`config.mk`:
```
export PLATFORM = ihp-sg13g2
export DESIGN_NAME = freq_meter
export DESIGN_NICKNAME = d
export VERILOG_FILES = /design/src/rtl/freq_meter_pkg.sv /design/src/rtl/sync_edge_det.sv /design/src/rtl/freq_meter.sv
export SDC_FILE = /design/constraint.sdc
export NUM_CORES = 1
export LEC_CHECK = 0
export BUFFER_PORTS_ARGS = -buffer_cell sg13g2_buf_4
export CELL_PAD_IN_SITES_DETAIL_PLACEMENT = 0
export CELL_PAD_IN_SITES_GLOBAL_PLACEMENT = 1
export CORE_AREA = 18 18 201 204
export DETAILED_ROUTE_END_ITERATION = 7
export DIE_AREA = 0 0 219 222
export GPL_TIMING_DRIVEN = 0
export PLACE_DENSITY = 0.69
export SYNTH_ARGS = -nofsm -noshare
export SYNTH_HDL_FRONTEND = slang
export SYNTH_SLANG_ARGS = --single-unit
```
`constraint.sdc`:
```
create_clock -name clk -period 1.8 [get_ports clk]
set_clock_uncertainty 0.2 [all_clocks]
set_input_delay 0.09 -clock clk [delete_from_list [all_inputs] [get_ports clk]]
set_output_delay 0.09 -clock clk [all_outputs]
set_load 0.02 [all_outputs]
```
`src/rtl/freq_meter_pkg.sv`:
```
// Shared types and default constants for the frequency meter.
package freq_meter_pkg;

    typedef enum logic [1:0] {
        IDLE,
        ARM,
        MEASURE,
        DONE
    } state_e;

    localparam int CLK_HZ          = 100_000_000;
    localparam int DEF_GATE_CYCLES = CLK_HZ;
    localparam int DEF_CNT_W       = 32;

endpackage

```
`src/rtl/sync_edge_det.sv`:
```
// Multi-flop synchronizer for an asynchronous level followed by a
// one-cycle rising-edge pulse generator.
module sync_edge_det #(
    parameter int SYNC_STAGES = 2
) (
    input  logic clk,
    input  logic rst_n,
    input  logic async_i,
    output logic rise_o
);

    if (SYNC_STAGES < 2) begin : g_bad_stages
        $error("sync_edge_det: SYNC_STAGES must be at least 2");
    end

    logic [SYNC_STAGES-1:0] sync_q;
    logic                   prev_q;

    always_ff @(posedge clk or negedge rst_n) begin
        if (!rst_n) begin
            sync_q <= '0;
            prev_q <= 1'b0;
        end else begin
            sync_q <= {sync_q[SYNC_STAGES-2:0], async_i};
            prev_q <= sync_q[SYNC_STAGES-1];
        end
    end

    assign rise_o = sync_q[SYNC_STAGES-1] & ~prev_q;

endmodule

```
`src/rtl/freq_meter.sv`:
```
// Counts synchronized rising edges of sig_in over a fixed gate window and
// reports the count with a one-cycle valid strobe.
module freq_meter
    import freq_meter_pkg::*;
#(
    parameter int GATE_CYCLES = DEF_GATE_CYCLES,
    parameter int CNT_W       = DEF_CNT_W,
    parameter int SYNC_STAGES = 2
) (
    input  logic             clk,
    input  logic             rst_n,
    input  logic             sig_in,
    input  logic             start,
    input  logic             continuous,
    output logic             busy,
    output logic [CNT_W-1:0] freq_hz,
    output logic             freq_valid,
    output logic             overflow
);

    // The gate counter is widened when needed so a narrow result width can
    // still be paired with a long window.
    localparam int GATE_CLOG = $clog2(longint'(GATE_CYCLES) + 1);
    localparam int GATE_W    = (CNT_W > GATE_CLOG) ? CNT_W : GATE_CLOG;
    localparam logic [GATE_W-1:0] GATE_LAST = GATE_W'(GATE_CYCLES - 1);

    if (GATE_CYCLES < 1) begin : g_bad_gate
        $error("freq_meter: GATE_CYCLES must be at least 1");
    end

    // Returns {edge_lost, next_count}; the count sticks at all-ones.
    function automatic logic [CNT_W:0] sat_inc(input logic [CNT_W-1:0] cnt,
                                               input logic             inc);
        if (inc && (&cnt)) begin
            return {1'b1, cnt};
        end
        return {1'b0, cnt + CNT_W'(inc)};
    endfunction

    logic              rise;
    state_e            state_q;
    logic [GATE_W-1:0] gate_cnt_q;
    logic [CNT_W-1:0]  edge_cnt_q;
    logic [CNT_W-1:0]  edge_cnt_d;
    logic              edge_lost_d;
    logic              ovf_int_q;
    logic [CNT_W-1:0]  freq_hz_q;
    logic              overflow_q;
    logic              freq_valid_q;
    logic              busy_q;

    sync_edge_det #(
        .SYNC_STAGES(SYNC_STAGES)
    ) u_sync (
        .clk    (clk),
        .rst_n  (rst_n),
        .async_i(sig_in),
        .rise_o (rise)
    );

    assign {edge_lost_d, edge_cnt_d} = sat_inc(edge_cnt_q, rise);

    always_ff @(posedge clk or negedge rst_n) begin
        if (!rst_n) begin
            state_q      <= IDLE;
            gate_cnt_q   <= '0;
            edge_cnt_q   <= '0;
            ovf_int_q    <= 1'b0;
            freq_hz_q    <= '0;
            overflow_q   <= 1'b0;
            freq_valid_q <= 1'b0;
            busy_q       <= 1'b0;
        end else begin
            freq_valid_q <= 1'b0;
            unique case (state_q)
                IDLE: begin
                    if (start) begin
                        state_q <= ARM;
                        busy_q  <= 1'b1;
                    end
                end
                ARM: begin
                    gate_cnt_q <= '0;
                    edge_cnt_q <= '0;
                    ovf_int_q  <= 1'b0;
                    state_q    <= MEASURE;
                end
                MEASURE: begin
                    gate_cnt_q <= gate_cnt_q + GATE_W'(1);
                    edge_cnt_q <= edge_cnt_d;
                    ovf_int_q  <= ovf_int_q | edge_lost_d;
                    // Capture with the last cycle's edge folded in so the
                    // result is already stable while freq_valid is high.
                    if (gate_cnt_q == GATE_LAST) begin
                        freq_hz_q    <= edge_cnt_d;
                        overflow_q   <= ovf_int_q | edge_lost_d;
                        freq_valid_q <= 1'b1;
                        state_q      <= DONE;
                    end
                end
                DONE: begin
                    if (continuous) begin
                        state_q <= ARM;
                    end else begin
                        state_q <= IDLE;
                        busy_q  <= 1'b0;
                    end
                end
                default: state_q <= IDLE;
            endcase
        end
    end

    assign busy       = busy_q;
    assign freq_hz    = freq_hz_q;
    assign freq_valid = freq_valid_q;
    assign overflow   = overflow_q;

endmodule

```
==> qor.csv, run 1 <==
metric,value,unit
path_max_fanout,8,
grt_antenna_before_repair,0,
synth_fp_nets,691,
rsz0062_at_grt,yes,
synth.yosys.seq_area_share,47.19,%
cts_max_path_buffers,2,
insertedDiodeCount,0,
grt_max_degree,17,
syn_to_final_growth,26.78,%
period_share,100.5,%
ir_drop,31.31,mV
violations,"fanout limit, setup timing",
yosysWarnings,1,
dpl_cell_area,11820,µm²
ios,40,
fin_area,13820,µm²
tightest_slew,0.3152,ns
insertion_delay,0.31,ns
drive_gt1_share,21.09,%
post-route-drc-count,0,
finalWorstSetupSlack,-0.009531,ns
drtIter0Drc,310,
grt_pass1_wl,38920,µm
h-tree-depth,4,
fin_crit,1.810,ns
fanout_violations,1,
die_area,48620,µm²
finalHoldViolCount,0,
drtPass1Iterations,4,
timing.fmax,0.5526,GHz
fp-row-count,48,
wl_per_cell,30.30,µm
wirelength,26150,µm
synth_ff_type,dfrbpq_1,
slew_violations,0,
cts_tree,done,
clock-sinks,105,
via_per_inst,6.584,
cts_made_buffers,17,
netlist_top_cells_area,"dfrbpq_1 (47%), o21ai_1 (4.8%), a21oi_1 (4.5%), nand2_1 (3.5%), a22oi_1 (3.1%)",
dr_total_vias,5682,
maxUsedRoutingLayer,Metal5,
die_h,222,µm
placedCellCount,774,
cp-end-kind,register,
portBuffers,39,
synth-seq-cells,105,
power_density,478.5,nW/µm²
grt_pass1_vias,5570,
die_w,219,µm
dr_wl_metal3,11590,µm
critPathKind,register to register,
yosys.area.top_type,dfrbpq_1,
wl_metal4,993,µm
final_nets,863,
p_leak,1293,nW
netlist_instances,686,
drv_cap,0,
syn-cell-area,10900,µm²
taps,0,
synth_top_area_share,47.19,%
metal2_length,13460,µm
core-area,33090,µm²
cts_root_buffer,buf_8,
ys_types,38,
start_kind,register,
start_util,32.94,%
track_usage,7.079,%
synth.most_common_cell,dfrbpq_1,
routabilityCongestion,0.4569,
ant_nets,0,
arrival,1.76,ns
hp-class,register to register,
relSlewSlack,87.43,%
stdcell_count,863,
cp.required,1.75,ns
status,finished with violations,
path_clk_slew,0.03,ns
n_fill_cell,2052,
avgSynthCellArea,15.89,µm²
setup_viol,1,
grt-ovfl-total,0,
dpl.hpwl,18690,µm
ys_top_cells_by_count,"dfrbpq_1 (105), o21ai_1 (58), a21oi_1 (54), inv_1 (54), nand2_1 (52)",
==> critical path, cell delays in order, from the launching register on <==
cell      delay (ns)
dfrbpq_2        0.20
nand3b_1        0.09
buf_4           0.10
buf_16          0.07
nor4_2          0.13
buf_2           0.13
buf_8           0.09
nand4_1         0.11
buf_2           0.13
buf_8           0.08
buf_16          0.08
a21o_1          0.11
a221oi_1        0.13
==> repair_timing <==
| action | CTS | global route |
|---|---|---|
| resized for setup | 59 | 62 |
| setup buffers | 45 | 36 |
| pin swaps | 27 | 52 |
| endpoints found under the hold margin | 8 | 0 |
| hold buffers | 5 | 0 |
| endpoints found under the setup margin | 75 | 72 |
==> report_power, final <==
part	internal [mW]	switching (mW)
logic	0.417	0.823
clock network	1.34	0.712
registers	3.26	0.0505
total	5.03	1.59
==> cell type report <==
class	instances	area [µm²]	share of cell area (%)
plain buffers	51	720.3	5.212
clock buffers	17	749.3	5.422
clock inverters	7	38.10	0.2757
inverters	56	308.4	2.232
multi-input cells	460	4850	35.09
flip-flops and latches	105	5173	37.43
repair buffers	167	1981	14.34
==> per-stage QoR <==
stage	setup WS [ns]	TNS (ns)	hold slack [ns]	utilization [%]	total power [mW]
floorplan	0.08146	0	-0.07777	-	3.834
CTS	-0.01142	-0.05145	0.04561	40.25	6.560
global placement	-0.3348	-10.82	-0.01822	34.65	4.238
global route	-0.06653	-0.9194	0.03701	41.76	6.851
finish	-0.009531	-0.009531	0.04453	41.76	6.613
detailed placement	-0.9178	-33.00	-0.01747	35.72	4.369
==> worst paths after layout <==
path	to	depth (start not counted)	slack (ns)	startpoint
max in group asynchronous	edge_cnt_q[16]$_DFFE_PN0P_	6	0.29	rst_n
max	edge_cnt_q[28]$_DFFE_PN0P_	12	-0.01	edge_cnt_q[0]$_DFFE_PN0P_
min reg2reg	u_sync.prev_q$_DFF_PN0_	0	0.04	u_sync.sync_q[1]$_DFF_PN0_
max reg2reg	edge_cnt_q[28]$_DFFE_PN0P_	12	-0.01	edge_cnt_q[0]$_DFFE_PN0P_
min in group asynchronous	gate_cnt_q[29]$_DFFE_PN0P_	3	0.33	rst_n
min	u_sync.prev_q$_DFF_PN0_	0	0.04	u_sync.sync_q[1]$_DFF_PN0_
==> metal layers <==
layer   up-vias  global-route usage, %
Metal3      143                  11.55
Metal5        -                      0
Metal1     2834                      -
Metal4        4                      0
Metal2     2701                  17.44
==> registers in the layout, summed over array words and instances, names as in the netlist <==
name	count
gate_cnt_q	32
ovf_int_q	1
busy	1
u_sync.sync_q	2
u_sync.prev_q	1
state_q	2
edge_cnt_q	32
freq_hz	32
freq_valid	1
overflow	1
==> placed cells by master, fill, tap and decap left out, types with 9 or more instances in the layout <==
master,n
nor4_2,9
buf_2,15
buf_1,114
nand3_1,35
nor2_1,31
dfrbpq_1,89
and2_1,18
a21oi_1,47
inv_1,61
a221oi_1,15
nor3_1,19
buf_16,24
dfrbpq_2,16
buf_4,53
nand2_1,48
mux2_1,9
o21ai_1,58
buf_8,22
xnor2_1,20
a22oi_1,31
and4_1,11
nand4_1,22
==> logic make-up after synthesis <==
logic type / synth area share (%)
DFF: 47.19
xor gates and xnor gates: 3.196
and+or+nand+nor: 23.12
buffers and inverters: 10.00
muxes: 1.498
AOI/OAI and AO/OA: 14.99
Power figures use the tool's default switching activity.
==> run 2, diff against run 1 <==
--- a/config.mk
+++ b/config.mk
@@ -8,11 +8,11 @@
 export BUFFER_PORTS_ARGS = -buffer_cell sg13g2_buf_4
 export CELL_PAD_IN_SITES_DETAIL_PLACEMENT = 0
 export CELL_PAD_IN_SITES_GLOBAL_PLACEMENT = 1
-export CORE_AREA = 18 18 201 204
+export CORE_AREA = 18 18 177 180
 export DETAILED_ROUTE_END_ITERATION = 7
-export DIE_AREA = 0 0 219 222
+export DIE_AREA = 0 0 195 198
 export GPL_TIMING_DRIVEN = 0
-export PLACE_DENSITY = 0.69
+export PLACE_DENSITY = 0.86
 export SYNTH_ARGS = -nofsm -noshare
 export SYNTH_HDL_FRONTEND = slang
 export SYNTH_SLANG_ARGS = --single-unit
==> qor.csv, run 2 (synthesis gave the netlist of run 1 again) <==
metric,value,unit,change
finalWorstSetupSlack,-0.03989,ns,-0.03036 ns
tightest_slew,0.3192,ns,+0.003974 ns
power_density,475.1,nW/µm²,-0.71%
p_clk_share,31.2,%,about the same
post-route-util,54.57,%,+13 points
slew_violations,0,,unchanged
via_per_inst,6.696,,+1.7%
p_total,6.520,mW,-1.4%
pwr-share-comb,17.9,%,-0.9 points
status,finished with violations,,
cp.required,1.77,ns,+0.02 ns
placedCellCount,775,,+0.13%
taps,0,,unchanged
grt-ovfl-total,0,,unchanged
drtPass1Iterations,5,,+1
drv_cap,0,,unchanged
clock-sinks,105,,unchanged
crit_chain,nand3b_1 -> buf_4 -> buf_16 -> nor4_2 -> buf_2 -> nand2_2 -> nor4_2 -> nor2_2 -> buf_8 -> buf_16 -> buf_16 -> buf_16 -> a22oi_1,,
wirelength,24820,µm,-5.1%
portBuffers,39,,unchanged
die_area,38610,µm²,-21%
cpMaxStageDelayCell,dfrbpq_2,,
cpPeakStageDelay,0.20,ns,about the same
cts_max_path_buffers,2,,unchanged
p_leak,812.1,nW,-37%
path_clk_slew,0.03,ns,about the same
drive_gt1_share,19.77,%,-1.3 points
rsz0062_at_grt,yes,,
setup_viol,27,,+26
cts_made_buffers,17,,unchanged
finalHoldViolCount,0,,unchanged
track_usage,8.456,%,+1.4 points
die_h,198,µm,-11%
final_cell_mix,"buf_1 (112), dfrbpq_1 (94), inv_1 (61)",,
timing.fmax,0.5435,GHz,-1.6%
cts_root_buffer,buf_8,,
relSlewSlack,87.27,%,-0.16 points
hp-start,u_sync.sync_q[1]$_DFF_PN0_,,
die_w,195,µm,-11%
violations,"fanout limit, setup timing",,
grt_antenna_before_repair,0,,unchanged
switching_share,23.59,%,-0.40 points
p_int,4.981,mW,-0.88%
seqPwrFrac,50.8,%,+0.7 points
ir_drop,15.55,mV,-50%
ios,40,,unchanged
dpl.hpwl,17820,µm,-4.6%
fp-row-count,42,,-13%
hold_end,u_sync.prev_q$_DFF_PN0_,,
grt_pass1_vias,5551,,-0.34%
r2r_end,freq_hz[11]$_DFFE_PN0P_,,
start_kind,register,,
insertedDiodeCount,0,,unchanged
stdcell_count,855,,-0.93%
reg2reg_from,edge_cnt_q[0]$_DFFE_PN0P_,,
fanout_violations,1,,unchanged
cp-end-kind,register,,
hold_ws,0.02355,ns,-0.02098 ns
grt_max_degree,17,,unchanged
post-route-drc-count,0,,unchanged
start_util,43.35,%,+10 points
ant_nets,0,,unchanged
hp-class,register to register,,
ff2ff_setup_slack,-0.04,ns,-0.03 ns
drtIter0Drc,340,,+9.7%
insertion_delay,0.30,ns,about the same
fin_crit,1.840,ns,+0.03036 ns
path_common_cell,buf_16,,
dr_total_vias,5725,,+0.76%
cts_tree,done,,
netSwitchingPower,1.538,mW,-3.0%
path_max_fanout,8,,unchanged
reg2reg_depth,13,,+1
final_nets,855,,-0.93%
period_share,102.2,%,+1.7 points
wl_per_cell,29.03,µm,-4.2%
routabilityCongestion,0.4803,,+5.1%
min_path_cells,0,,unchanged
h-tree-depth,4,,unchanged
tns,-0.5326,ns,-0.5231 ns
syn_to_final_growth,25.90,%,
n_fill_cell,1386,,-32%
core-area,25150,µm²,-24%
grt_pass1_wl,37580,µm,-3.5%
final_common_cell,buf_1,,
critPathKind,register to register,,
arrival,1.81,ns,+0.05 ns
==> run 2: changes by cell type in the layout (fill, tap and decap cells not counted), sizes merged <==
cell	change
buf	-7
dlygate4sd1	+1
dlygate4sd3	-1
dlygate4sd2	-1
==> run 2: worst max path at each step <==
stage                                         start                          to  slack [ns]  cells after the start
after global routing      edge_cnt_q[0]$_DFFE_PN0P_     freq_hz[15]$_DFFE_PN0P_       -0.15                     13
after global placement    gate_cnt_q[1]$_DFFE_PN0P_     freq_hz[27]$_DFFE_PN0P_       -0.23                      9
after CTS                    state_q[0]$_DFFE_PN0P_  edge_cnt_q[27]$_DFFE_PN0P_       0.002                      7
after detailed placement  edge_cnt_q[7]$_DFFE_PN0P_     freq_hz[20]$_DFFE_PN0P_       -0.76                     12
after floorplan           edge_cnt_q[9]$_DFFE_PN0P_  edge_cnt_q[27]$_DFFE_PN0P_        0.08                      9
final                     edge_cnt_q[0]$_DFFE_PN0P_     freq_hz[11]$_DFFE_PN0P_       -0.04                     13
==> run 2: layout make-up <==
cell class	instances	area, µm²	share of cell area, %
clock inverters	7	38.10	0.2776
multi-input cells	460	4824	35.15
flip-flops and latches	105	5164	37.63
plain buffers	54	705.8	5.143
repair buffers	156	1934	14.09
clock buffers	17	749.3	5.460
inverters	56	308.4	2.247
==> run 2: through the flow <==
| stage | worst slack, ns | area (µm²) |
|---|---|---|
| final | -0.03989 | 13720 |
| after global routing | -0.1485 | 13720 |
| after CTS | 0.001934 | 13060 |
| after detailed placement | -0.7589 | 11830 |
| after global placement | -0.2312 | 11470 |
| after floorplan | 0.08146 | 10900 |
==> run 2: per-layer routing <==
layer	share of wire (%)	track usage (%)	vias to the layer above	wire, µm
Metal1	-	-	2834	-
Metal2	51	21.88	2685	12640
Metal3	42	12.57	204	10380
Metal4	7.1	0.6027	2	1763
Metal5	0.13	0	-	33
==> run 2: what timing repair did <==
action                     4_1_cts  5_1_grt
resized for setup               48       56
hold buffers                     4        0
setup buffers                   28       39
hold endpoints to repair         4        0
setup endpoints to repair       71       65
pin swaps                       18       52
==> run 2: power by group through the flow <==
stage	clock, mW	sequential, mW	combinational (mW)
final	2.04	3.32	1.17
after global routing	2.15	3.32	1.29
after CTS	2.06	3.31	1.07
after detailed placement	0	3.32	1.02
after global placement	0	3.32	0.879
after floorplan	0	3.32	0.515
==> run 2: worst max-delay path, delay by kind of cell, from the launching register on <==
| family | cells | cell delay [ns] |
|---|---|---|
| flops | 1 | 0.20 |
| simple gates | 5 | 0.61 |
| buf+inv | 7 | 0.64 |
| compound gates | 1 | 0.08 |
==> run 3, diff against run 2 <==
--- a/config.mk
+++ b/config.mk
@@ -8,11 +8,12 @@
 export BUFFER_PORTS_ARGS = -buffer_cell sg13g2_buf_4
 export CELL_PAD_IN_SITES_DETAIL_PLACEMENT = 0
 export CELL_PAD_IN_SITES_GLOBAL_PLACEMENT = 1
-export CORE_AREA = 18 18 177 180
+export CORE_AREA = 18 18 175 178
 export DETAILED_ROUTE_END_ITERATION = 7
-export DIE_AREA = 0 0 195 198
+export DIE_AREA = 0 0 193 196
+export GPL_ROUTABILITY_DRIVEN = 0
 export GPL_TIMING_DRIVEN = 0
-export PLACE_DENSITY = 0.86
+export PLACE_DENSITY = 0.85
 export SYNTH_ARGS = -nofsm -noshare
 export SYNTH_HDL_FRONTEND = slang
 export SYNTH_SLANG_ARGS = --single-unit
==> constraint.sdc (replaced) <==
create_clock -name clk -period 2.2 [get_ports clk]
set_clock_uncertainty 0.2 [all_clocks]
set_input_delay 0.11 -clock clk [delete_from_list [all_inputs] [get_ports clk]]
set_output_delay 0.11 -clock clk [all_outputs]
set_load 0.02 [all_outputs]
==> qor.csv, run 3 (synthesis gave the netlist of run 1 again) <==
metric,value,unit,change
arrival,2.07,ns,+0.26 ns
drv_cap,0,,unchanged
slew_violations,0,,unchanged
cts_tree,done,,
grt_max_degree,17,,unchanged
ir_drop,7.086,mV,-54%
timing.fmax,0.4782,GHz,-12%
relSlewSlack,83.15,%,-4.1 points
fanout_violations,1,,unchanged
power_density,408.2,nW/µm²,-14%
ios,40,,unchanged
path_max_fanout,8,,unchanged
violations,fanout limit,,
reg2reg_from,edge_cnt_q[7]$_DFFE_PN0P_,,
dr_total_vias,5523,,-3.5%
clock-sinks,105,,unchanged
wirelength,23510,µm,-5.3%
critPathKind,register to register,,
drive_gt1_share,13.30,%,-6.5 points
taps,0,,unchanged
ant_nets,0,,unchanged
h-tree-depth,4,,unchanged
insertion_delay,0.31,ns,about the same
track_usage,8.511,%,+0.056 points
cts_made_buffers,17,,unchanged
rsz0062_at_grt,no,,
place_ws,-0.4048,ns,+0.3541 ns
final_common_cell,dfrbpq_1,,
final_nets,812,,-5.0%
core-area,24840,µm²,-1.2%
insertedDiodeCount,0,,unchanged
start_util,43.88,%,+0.53 points
cp.required,2.18,ns,+0.41 ns
cts_max_path_buffers,2,,unchanged
grt_pass1_wl,36600,µm,-2.6%
reg2reg_depth,13,,unchanged
portBuffers,39,,unchanged
wl_per_cell,28.95,µm,-0.25%
finalHoldViolCount,0,,unchanged
via_per_inst,6.802,,+1.6%
status,finished with violations,,
hp-class,register to register,,
fin_crit,2.091,ns,+0.2514 ns
die_area,37830,µm²,-2.0%
grt_antenna_before_repair,0,,unchanged
drtPass1Iterations,5,,unchanged
period_share,95.06,%,-7.2 points
drtIter0Drc,305,,-10%
die_w,193,µm,-1.0%
tightest_slew,0.4225,ns,+0.1033 ns
dpl.hpwl,17820,µm,about the same
fp-row-count,42,,unchanged
path_clk_slew,0.03,ns,about the same
cts_root_buffer,buf_8,,
p_leak,828.9,nW,+2.1%
ff2ff_setup_slack,0.11,ns,+0.15 ns
grt_pass1_vias,5437,,-2.1%
post-route-util,51.50,%,-3.1 points
final_cell_mix,"dfrbpq_1 (105), buf_1 (87), inv_1 (61)",,
cp-end-kind,register,,
min_path_cells,0,,unchanged
setup_viol,0,,-100%
die_h,196,µm,-1.0%
start_kind,register,,
finalWorstSetupSlack,0.1087,ns,+0.1486 ns
hp-start,u_sync.sync_q[1]$_DFF_PN0_,,
syn_to_final_growth,17.36,%,
hold_end,u_sync.prev_q$_DFF_PN0_,,
post-route-drc-count,0,,unchanged
grt-ovfl-total,0,,unchanged
r2r_end,freq_hz[14]$_DFFE_PN0P_,,
==> run 3: metal layers <==
layer   vias to the layer above  GRT usage (%)  wire length [µm]
Metal2                     2603          21.24             11940
Metal5                        -              0                 0
Metal1                     2731              -                 -
Metal4                        0         0.5539              1412
Metal3                      189          13.07             10160
==> run 3: timing repair <==
item,CTS,global route
setup endpoints to repair,34,27
endpoints found under the hold margin,4,0
gates resized for setup,4,6
gates cloned,0,0
setup buffers,3,6
pin swaps,4,6
hold buffers,5,0
==> run 3: stage by stage <==
step	setup TNS, ns	hold WS [ns]	area (µm²)	total power [mW]	cells
2_1_floorplan	0	-0.05777	10900	3.137	686
3_3_place_gp	0	-0.01265	11470	3.432	725
3_5_place_dp	-6.625	-0.01351	11830	3.554	775
4_1_cts	0	0.03117	12730	5.233	807
5_1_grt	0	0.04499	12790	5.409	812
6_report	0	0.03289	12790	5.222	812
==> run 3: critical path: stages (launching register included) <==
cell and delay [ns]:
dfrbpq_1 0.19, buf_8 0.07, buf_2 0.11, nand4_1 0.18
nor4_2 0.18, buf_1 0.13, nand2_2 0.10, nor4_2 0.20
nor2_2 0.09, buf_8 0.09, buf_2 0.14, buf_16 0.10
buf_2 0.11, a22oi_1 0.09
==> run 3: worst max-delay path by stage <==
stage                               from  slack, ns                         end
2_1_floorplan  edge_cnt_q[9]$_DFFE_PN0P_       0.48  edge_cnt_q[27]$_DFFE_PN0P_
3_3_place_gp   edge_cnt_q[9]$_DFFE_PN0P_       0.13     freq_hz[19]$_DFFE_PN0P_
3_5_place_dp   edge_cnt_q[7]$_DFFE_PN0P_      -0.40     freq_hz[14]$_DFFE_PN0P_
4_1_cts        gate_cnt_q[1]$_DFFE_PN0P_       0.02     freq_hz[30]$_DFFE_PN0P_
5_1_grt           state_q[0]$_DFFE_PN0P_       0.02     freq_hz[28]$_DFFE_PN0P_
6_report       edge_cnt_q[7]$_DFFE_PN0P_       0.11     freq_hz[14]$_DFFE_PN0P_
==> run 3: final cells by class <==
cell class | count | area, µm²
Buffer | 64 | 774.7
Multi-Input combinational cell | 460 | 4681
Inverter | 56 | 308.4
Timing Repair Buffer | 103 | 1098
Fill cell | 1420 | 12050
Clock buffer | 17 | 749.3
Clock inverter | 7 | 38.10
Sequential cell | 105 | 5144
==> run 3: power breakdown <==
group          total (mW)  switching (mW)  internal, mW
Combinational       0.863           0.644         0.219
Clock                1.67           0.565          1.10
Sequential           2.69          0.0287          2.67
Total                5.22            1.24          3.98
